===== config.mk =====
export PLATFORM = ihp-sg13g2
export DESIGN_NAME = hazard_ctrl
export DESIGN_NICKNAME = d
export VERILOG_FILES = /design/src/rtl/hazard_ctrl_pkg.sv /design/src/rtl/hazard_ctrl_fwd_sel.sv /design/src/rtl/hazard_ctrl.sv
export SDC_FILE = /design/constraint.sdc
export NUM_CORES = 1
export LEC_CHECK = 0
export BUFFER_PORTS_ARGS = -buffer_cell sg13g2_buf_4
export CAP_MARGIN = 20
export CORE_AREA = 20 20 83 86
export CTS_CLUSTER_SIZE = 4
export DETAILED_ROUTE_END_ITERATION = 6
export DIE_AREA = 0 0 103 106
export SYNTH_ARGS = -nofsm -noshare
export SYNTH_HDL_FRONTEND = slang
export SYNTH_SLANG_ARGS = --single-unit

===== constraint.sdc =====
create_clock -name clk -period 0.8 [get_ports clk]
set_input_delay 0 -clock clk [delete_from_list [all_inputs] [get_ports clk]]
set_output_delay 0 -clock clk [all_outputs]
set_load 0.05 [all_outputs]

===== src/rtl/hazard_ctrl_pkg.sv =====
// Shared pipeline definitions: hazard FSM state encoding and operand forward-select codes.
// Latency: n/a (types and constants only).
// Backpressure: n/a.
package hazard_ctrl_pkg;

    // Hazard controller states; MEM_WAIT remembers which of the others it interrupted.
    typedef enum logic [1:0] {
        RUN        = 2'b00,
        LOAD_STALL = 2'b01,
        REDIRECT   = 2'b10,
        MEM_WAIT   = 2'b11
    } hz_state_t;

    // ALU operand source select driven to the E-stage muxes.
    localparam logic [1:0] FWD_RF = 2'b00;
    localparam logic [1:0] FWD_W  = 2'b01;
    localparam logic [1:0] FWD_M  = 2'b10;

endpackage


===== src/rtl/hazard_ctrl_fwd_sel.sv =====
// Forward-select for one E-stage source operand: picks M result, W result or register file.
// Latency: purely combinational.
// Backpressure: none; the caller gates the result during reset.
module fwd_sel
    import hazard_ctrl_pkg::*;
#(
    parameter int REG_ADDR_W = 5
) (
    input  logic [REG_ADDR_W-1:0] rs,
    input  logic [REG_ADDR_W-1:0] rd_m,
    input  logic [REG_ADDR_W-1:0] rd_w,
    input  logic                  reg_write_m,
    input  logic                  reg_write_w,
    output logic [1:0]            sel
);

    // M holds the younger result, so it wins over W; x0 is hardwired zero and never forwarded.
    always_comb begin
        sel = FWD_RF;
        if (reg_write_m && (rd_m != '0) && (rd_m == rs)) begin
            sel = FWD_M;
        end else if (reg_write_w && (rd_w != '0) && (rd_w == rs)) begin
            sel = FWD_W;
        end
    end

endmodule


===== src/rtl/hazard_ctrl.sv =====
// Pipeline hazard controller: load-use stall, branch redirect flush, memory-wait hold, operand forwarding.
// Latency: stall/flush/forward outputs are combinational from inputs and the registered FSM state.
// Backpressure: mem_ready=0 holds all four stages and defers pending redirect flushes. Optional HAZARD_PERF_EN adds stall/flush counters.
module hazard_ctrl
    import hazard_ctrl_pkg::*;
#(
    parameter int REG_ADDR_W = 5,
    parameter int CNT_W      = 32
) (
    input  logic                  clk,
    input  logic                  reset,
    input  logic [REG_ADDR_W-1:0] rs1_d,
    input  logic [REG_ADDR_W-1:0] rs2_d,
    input  logic [REG_ADDR_W-1:0] rs1_e,
    input  logic [REG_ADDR_W-1:0] rs2_e,
    input  logic [REG_ADDR_W-1:0] rd_e,
    input  logic                  load_e,
    input  logic [REG_ADDR_W-1:0] rd_m,
    input  logic [REG_ADDR_W-1:0] rd_w,
    input  logic                  reg_write_m,
    input  logic                  reg_write_w,
    input  logic                  pc_src_e,
    input  logic                  mem_ready,
    output logic                  stall_f,
    output logic                  stall_d,
    output logic                  stall_e,
    output logic                  stall_m,
    output logic                  flush_d,
    output logic                  flush_e,
`ifdef HAZARD_PERF_EN
    output logic [CNT_W-1:0]      stall_cycles,
    output logic [CNT_W-1:0]      flush_cycles,
`endif
    output logic [1:0]            fwd_a_e,
    output logic [1:0]            fwd_b_e
);

    hz_state_t state, state_nxt;
    hz_state_t ret_state, ret_nxt;   // state interrupted by a memory wait
    logic      pend, pend_nxt;       // redirect seen while E was held
    hz_state_t eff_state;
    logic      eff_pc;
    logic      load_use;
    logic [1:0] sel_a, sel_b;

    assign load_use = load_e && (rd_e != '0) && ((rd_e == rs1_d) || (rd_e == rs2_d));

    // On leaving MEM_WAIT, act exactly as the interrupted state would, with any held redirect replayed.
    assign eff_state = (state == MEM_WAIT) ? ret_state : state;
    assign eff_pc    = pc_src_e || ((state == MEM_WAIT) && pend);

    // State, resume state and pending-redirect registers.
    always_ff @(posedge clk or posedge reset) begin
        if (reset) begin
            state     <= RUN;
            ret_state <= RUN;
            pend      <= 1'b0;
        end else begin
            state     <= state_nxt;
            ret_state <= ret_nxt;
            pend      <= pend_nxt;
        end
    end

    // Next-state and stall/flush decode; redirect beats load-use, memory wait beats everything.
    always_comb begin
        stall_f   = 1'b0;
        stall_d   = 1'b0;
        stall_e   = 1'b0;
        stall_m   = 1'b0;
        flush_d   = 1'b0;
        flush_e   = 1'b0;
        state_nxt = state;
        ret_nxt   = ret_state;
        pend_nxt  = pend;
        if (!mem_ready) begin
            stall_f   = 1'b1;
            stall_d   = 1'b1;
            stall_e   = 1'b1;
            stall_m   = 1'b1;
            state_nxt = MEM_WAIT;
            if (state == MEM_WAIT) begin
                pend_nxt = pend || pc_src_e;
            end else begin
                ret_nxt  = state;
                pend_nxt = pc_src_e;
            end
        end else begin
            ret_nxt  = RUN;
            pend_nxt = 1'b0;
            case (eff_state)
                REDIRECT: begin
                    // Fetch's registered next PC means one more wrong-path instruction reaches D.
                    flush_d   = 1'b1;
                    state_nxt = RUN;
                end
                default: begin
                    if (eff_pc) begin
                        flush_d   = 1'b1;
                        flush_e   = 1'b1;
                        state_nxt = REDIRECT;
                    end else if ((eff_state == RUN) && load_use) begin
                        stall_f   = 1'b1;
                        stall_d   = 1'b1;
                        flush_e   = 1'b1;
                        state_nxt = LOAD_STALL;
                    end else begin
                        state_nxt = RUN;
                    end
                end
            endcase
        end
        // Reset fills D and E with bubbles and releases every hold.
        if (reset) begin
            stall_f = 1'b0;
            stall_d = 1'b0;
            stall_e = 1'b0;
            stall_m = 1'b0;
            flush_d = 1'b1;
            flush_e = 1'b1;
        end
    end

    fwd_sel #(.REG_ADDR_W(REG_ADDR_W)) u_fwd_a (
        .rs          (rs1_e),
        .rd_m        (rd_m),
        .rd_w        (rd_w),
        .reg_write_m (reg_write_m),
        .reg_write_w (reg_write_w),
        .sel         (sel_a)
    );

    fwd_sel #(.REG_ADDR_W(REG_ADDR_W)) u_fwd_b (
        .rs          (rs2_e),
        .rd_m        (rd_m),
        .rd_w        (rd_w),
        .reg_write_m (reg_write_m),
        .reg_write_w (reg_write_w),
        .sel         (sel_b)
    );

    assign fwd_a_e = reset ? FWD_RF : sel_a;
    assign fwd_b_e = reset ? FWD_RF : sel_b;

`ifdef HAZARD_PERF_EN
    // Saturating counters of fetch-stall cycles and D-flush cycles.
    always_ff @(posedge clk or posedge reset) begin
        if (reset) begin
            stall_cycles <= '0;
            flush_cycles <= '0;
        end else begin
            if (stall_f && (stall_cycles != '1)) begin
                stall_cycles <= stall_cycles + CNT_W'(1);
            end
            if (flush_d && (flush_cycles != '1)) begin
                flush_cycles <= flush_cycles + CNT_W'(1);
            end
        end
    end
`endif

endmodule


==> reports/qor.yml, run 1 <==
outcome: "complete, but fails checks"
violations: "setup timing"
synth_nets: 128
area_growth_pct: 91.87
numPortBuffers: 51
fp.dieH_um: 106
tap_cells: 0
final-hold-violation-count: 0
grt_max_degree: 9
max_freq_mhz: 1024
crit_fanout: 3
num_vias: 830
final.fill_count: 212
skew_ns: 0.0002885
max-cap-violations: 0
cts_buffer_depth: 2
setup_viol: 6
placed_area_um2: 2029
place_ws_ns: -0.04714
synth_top_cell_by_area: "xor2_1"
drc: 0
avgSynthCellArea_um2: 13.50
clock_sinks: 5
metal3WireLength_um: 1717
pin_count: 52
critPathCaptureType: "output pin"
drt-initial-drc-count: 40
yosysWarnings: 1
rows: 16
crit_required_ns: 0.80
cts_tree: "done"
start_kind: "flop"
max-vdd-ir-drop_mv: 1.837
layout.nets: 200
instances_no_fill: 157
power.leakage_nw: 116.4
utilization_pct: 59.04
ys_seq_area_share_pct: 21.09
clk_pin_slew_ns: 0.03
wl_per_cell_um: 25.33
slew_violations: 0
antenna_found_initial: 0
cts_buffers: 3
dr.pass1.iters: 2
swShare_pct: 25.93
power.density_nw_per_um2: 401.9
hold_class: "input port to flop"
gp_congestion: 0.5828
gr-total-overflow: 0
netlist_instances: 86
n_antenna_cell: 0
seqPwrFrac_pct: 40.1
metal4_length_um: 22
dp_cells: 150
layout-drive-gt1-share_pct: 45.22
rsz0062_at_grt: "yes"
yosysUniqueCellTypes: 19
clk_latency_ns: 0.14
ys_seq_elements: 5
detail-route-antenna-nets: 0
grt_usage_pct: 5.337
final_common_cell: "buf_4"
p_comb_share_pct: 44.9
p_int_uw: 663.2
start_util_pct: 30.77
hpwl_um: 3511
fp.dieArea_um2: 10920
drv_fanout: 0
setup_ws_ns: -0.1763
p_switching_uw: 232.3
power_uw: 895.6
syn_area_um2: 1161
regToRegSetupSlack_ns: 0
wirelength_um: 3977
cts_max_level: 1
clock-root-buffer: "buf_2"
grt_first_pass_wirelength_um: 6192
synth_top_area_share_pct: 30.00
via_per_inst: 5.287
wirelength_metal2_um: 2237
grt_pass1_vias: 903
finalCritPeriodShare_pct: 122.0
clkPwrFrac_pct: 15.1
final_area_um2: 2228
layout_common_cells: "buf_4, xor2_1, buf_1"
max_slew_margin_pct: 92.07
die_w_um: 103
critPathArrivalTime_ns: 0.98
crit_type: "flop to output pin"
synth_area_leaders: "xor2_1, dfrbpq_1, xnor2_1, nor4_1, a21o_1"
core-area_um2: 3774
period_needed_ns: 0.9763
tightestPinTransition_ns: 0.1988
layer usage:
layer | track usage, % | share of wire [%]
Metal5 | 0 | 0
Metal4 | 0 | 0.55
Metal3 | 8.394 | 43
Metal2 | 13.75 | 56
metrics by stage:
step	TNS (ns)	hold slack, ns
floorplan	-0.1628	0.05585
global route	-1.114	0.01658
detailed placement	-0.2003	0.1649
global placement	-0.1301	0.1649
finish	-0.6229	0.01719
CTS	-0.6907	0.01649
kinds of logic (layout without fill, tap and decap cells):
family | Yosys count | after routing | synth area share (%)
flops | 5 | 5 | 21.09
buf+inv | 5 | 76 | 2.813
xor+xnor | 30 | 30 | 37.50
compound gates | 13 | 13 | 11.56
simple gates | 33 | 33 | 27.03
cell usage after synthesis:
cell type,count
nand2_1,1
and2_1,4
o21ai_1,5
nor2_1,6
dfrbpq_1,5
inv_2,1
a22oi_1,1
nor3_1,3
nand3_1,4
a21o_1,4
nor4_1,6
nand2b_1,5
nor2b_1,1
buf_1,2
a21oi_1,3
inv_1,2
xor2_1,24
or4_1,3
xnor2_1,6
final timing paths:
check	startpoint	endpoint	cells past startpoint
max reg2reg	state[1]$_DFF_PP0_	state[0]$_DFF_PP0_	5
min in group asynchronous	reset	state[1]$_DFF_PP0_	3
max in group asynchronous	reset	state[0]$_DFF_PP0_	3
min	mem_ready	pend$_DFF_PP0_	2
max	state[1]$_DFF_PP0_	stall_d	6
min reg2reg	ret_state[1]$_DFF_PP0_	ret_state[1]$_DFF_PP0_	2
sequential cells by signal (all words and copies together) (netlist names):
| name | flops |
|---|---|
| pend | 1 |
| ret_state | 2 |
| state | 2 |
repair_timing:
item / in CTS / in global routing
pin swaps: 11 / 7
hold buffers: 0 / 0
setup buffers: 1 / 2
cloned: 0 / 0
endpoints found under the setup margin: 8 / 10
resized for setup: 12 / 9
power groups by stage:
stage	logic, mW	registers (mW)	clock network (mW)
after floorplan	0.159	0.359	0
after global placement	0.356	0.358	0
after detailed placement	0.362	0.359	0
after CTS	0.387	0.356	0.141
after global routing	0.430	0.360	0.152
final	0.402	0.359	0.135
cell type report:
class                           count  area, µm²  area share (%)
Sequential cell                     5      248.6           11.16
Clock inverter                      1      5.443          0.2443
Inverter                            3      18.14          0.8143
Clock buffer                        3      27.22           1.222
Multi-Input combinational cell     76      945.3           42.43
Timing Repair Buffer               69      983.4           44.14
critical path: stages, from the launching register on:
cell	delay [ns]
dfrbpq_2	0.19
and2_1	0.10
a21o_1	0.10
nand3_1	0.10
nor3_2	0.10
a21o_2	0.15
buf_8	0.10
(Power assumes the default switching activity.)
==> run 2, diff against run 1 <==
==> constraint.sdc (replaced) <==
create_clock -name clk -period 1.04 [get_ports clk]
set_input_delay 0 -clock clk [delete_from_list [all_inputs] [get_ports clk]]
set_output_delay 0 -clock clk [all_outputs]
set_load 0.05 [all_outputs]
==> run 2 against run 1 <==
- the run now ends clean
- total power shrank 27%
- non-clock buffer count shrank 14
- global-route usage shrank 0.25 points
- register-to-register slack gained 0.09 ns
- worst setup slack gained 0.19 ns
- hold slack lost 0.0033 ns
- largest cell class is now multi-input gates
- largest power group is now registers
==> reports/qor.yml, run 2 (synthesis gave the netlist of run 1 again) <==
outcome: "completed"
finalCritPeriodShare_pct: 98.32
drc: 0  # unchanged
hold_class: "input port to flop"
start_kind: "flop"
power.density_nw_per_um2: 326.6  # -19%
via_per_inst: 5.308  # +0.40%
num_vias: 759  # -8.6%
setup_ws_ns: 0.01750  # +0.1938 ns
clk_latency_ns: 0.14  # about the same
power_uw: 657.7  # -27%
die_w_um: 103  # unchanged
clkPwrFrac_pct: 16.1  # +1.0 points
holdBufCountCts: 0  # unchanged
pin_count: 52  # unchanged
cts_buffer_depth: 2  # unchanged
crit_required_ns: 1.04  # +0.24 ns
critical_path.startpoint: "state[0]$_DFF_PP0_"
detail-route-antenna-nets: 0  # unchanged
final.fill_count: 211  # -0.47%
slew_violations: 0  # unchanged
cts_max_level: 1  # unchanged
tightestPinTransition_ns: 0.2489  # +0.05017 ns
gr-total-overflow: 0  # unchanged
fp.dieH_um: 106  # unchanged
clk_pin_slew_ns: 0.04  # about the same
crit_fanout: 5  # +2
core-area_um2: 3774  # unchanged
seqCellArea_um2: 248.6  # unchanged
hpwl_um: 3374  # -3.9%
swShare_pct: 26.02  # +0.090 points
cts_buffers: 3  # unchanged
grt_max_degree: 9  # unchanged
dr.pass1.iters: 4  # +2
seqPwrFrac_pct: 42.4  # +2.3 points
p_switching_uw: 171.2  # -26%
start_util_pct: 30.77  # unchanged
multi_input_area_um2: 918.1  # -2.9%
n_antenna_cell: 0  # unchanged
cp-endpoint: "stall_f"
drv_fanout: 0  # unchanged
utilization_pct: 53.37  # -5.7 points
layout-drive-gt1-share_pct: 43.36  # -1.9 points
max_slew_margin_pct: 90.07  # -2.0 points
wl_per_cell_um: 27.01  # +6.6%
p_int_uw: 486.4  # -27%
drt-initial-drc-count: 34  # -15%
layout_common_cells: "buf_4, xor2_1, xnor2_1"
grt_first_pass_wirelength_um: 5731  # -7.4%
regToRegSetupSlack_ns: 0.09  # +0.09 ns
reg_top3: "ret_state: 2 flops, state: 2 flops, pend: 1 flops"
max-vdd-ir-drop_mv: 3.818  # +110%
grt_pass1_vias: 799  # -12%
clock_sinks: 5  # unchanged
ff2ff_path_depth: 7  # +2
r2r-start: "state[0]$_DFF_PP0_"
final_area_um2: 2014  # -9.6%
area_growth_pct: 73.44
setup_viol: 0  # -6
final-hold-violation-count: 0  # unchanged
skew_ns: 0.001814  # +0.001525 ns
max-cap-violations: 0  # unchanged
placed_area_um2: 1918  # -5.5%
grt_usage_pct: 5.086  # -0.25 points
r2r-end: "state[0]$_DFF_PP0_"
critPathArrivalTime_ns: 1.02  # +0.04 ns
power.leakage_nw: 129.4  # +11%
rows: 16  # unchanged
wirelength_um: 3863  # -2.9%
instances_no_fill: 143  # -8.9%
antenna_found_initial: 0  # unchanged
max_freq_mhz: 978.0
period_needed_ns: 1.022
tap_cells: 0  # unchanged
place_ws_ns: 0.08681  # +0.1339 ns
crit_type: "flop to output pin"
numPortBuffers: 51  # unchanged
cts_tree: "done"
fp.dieArea_um2: 10920  # unchanged
gp_congestion: 0.5791  # -0.63%
clock-root-buffer: "buf_2"
critPathCaptureType: "output pin"
dp_cells: 136  # -9.3%
final_common_cell: "buf_4"
layout.nets: 186  # -7.0%
rsz0062_at_grt: "yes"
p_comb_share_pct: 41.5  # -3.4 points
-- run 2: timing repair --
| item | CTS | global route |
|---|---|---|
| endpoints found under the setup margin | 3 | 4 |
| gates resized for setup | 5 | 2 |
| cloned | 0 | 0 |
| hold endpoints to repair | 0 | 0 |
| pin swaps | 3 | 1 |
| setup buffers | 4 | 0 |
-- run 2: final cells by class --
| cell class | count | area share [%] |
|---|---|---|
| flip-flops and latches | 5 | 12.34 |
| inverters | 3 | 0.9009 |
| repair buffers | 55 | 39.55 |
| clock buffers | 3 | 1.351 |
| multi-input cells | 76 | 45.59 |
| clock inverters | 1 | 0.2703 |
-- run 2: how the worst min path moves through the flow --
stage | start | end | slack (ns) | cells past startpoint
after global placement | mem_ready | pend$_DFF_PP0_ | 0.17 | 2
after floorplan | mem_ready | pend$_DFF_PP0_ | 0.06 | 1
after detailed placement | mem_ready | pend$_DFF_PP0_ | 0.17 | 2
after CTS | mem_ready | pend$_DFF_PP0_ | 0.01 | 2
final | mem_ready | pend$_DFF_PP0_ | 0.01 | 2
after global routing | mem_ready | pend$_DFF_PP0_ | 0.01 | 2
-- run 2: worst max-delay path, cell delays in order (launching register included) --
cell and delay [ns]:
dfrbpq_2 0.21, and2_1 0.10, a21o_1 0.10, nand3_1 0.10, nor3_2 0.11, a21o_2 0.16, buf_8 0.10
-- run 2: through the flow --
stage               hold slack, ns  TNS [ns]
floorplan                  0.05585         0
global placement            0.1665         0
detailed placement          0.1652         0
CTS                        0.01169         0
global route               0.01195   -0.1307
finish                     0.01393         0
-- run 2: power groups by stage --
stage	sequential [mW]	clock, mW	combinational, mW
2_1_floorplan	0.276	0	0.121
3_3_place_gp	0.277	0	0.258
3_5_place_dp	0.278	0	0.262
4_1_cts	0.278	0.109	0.270
5_1_grt	0.279	0.121	0.293
6_report	0.279	0.106	0.273
-- run 2: metal layers --
metal	GRT usage [%]	vias up	wire (µm)
Metal3	7.604	17	1627
Metal2	13.47	327	2169
Metal4	0.1839	0	67
Metal5	0	-	0
Metal1	-	415	-
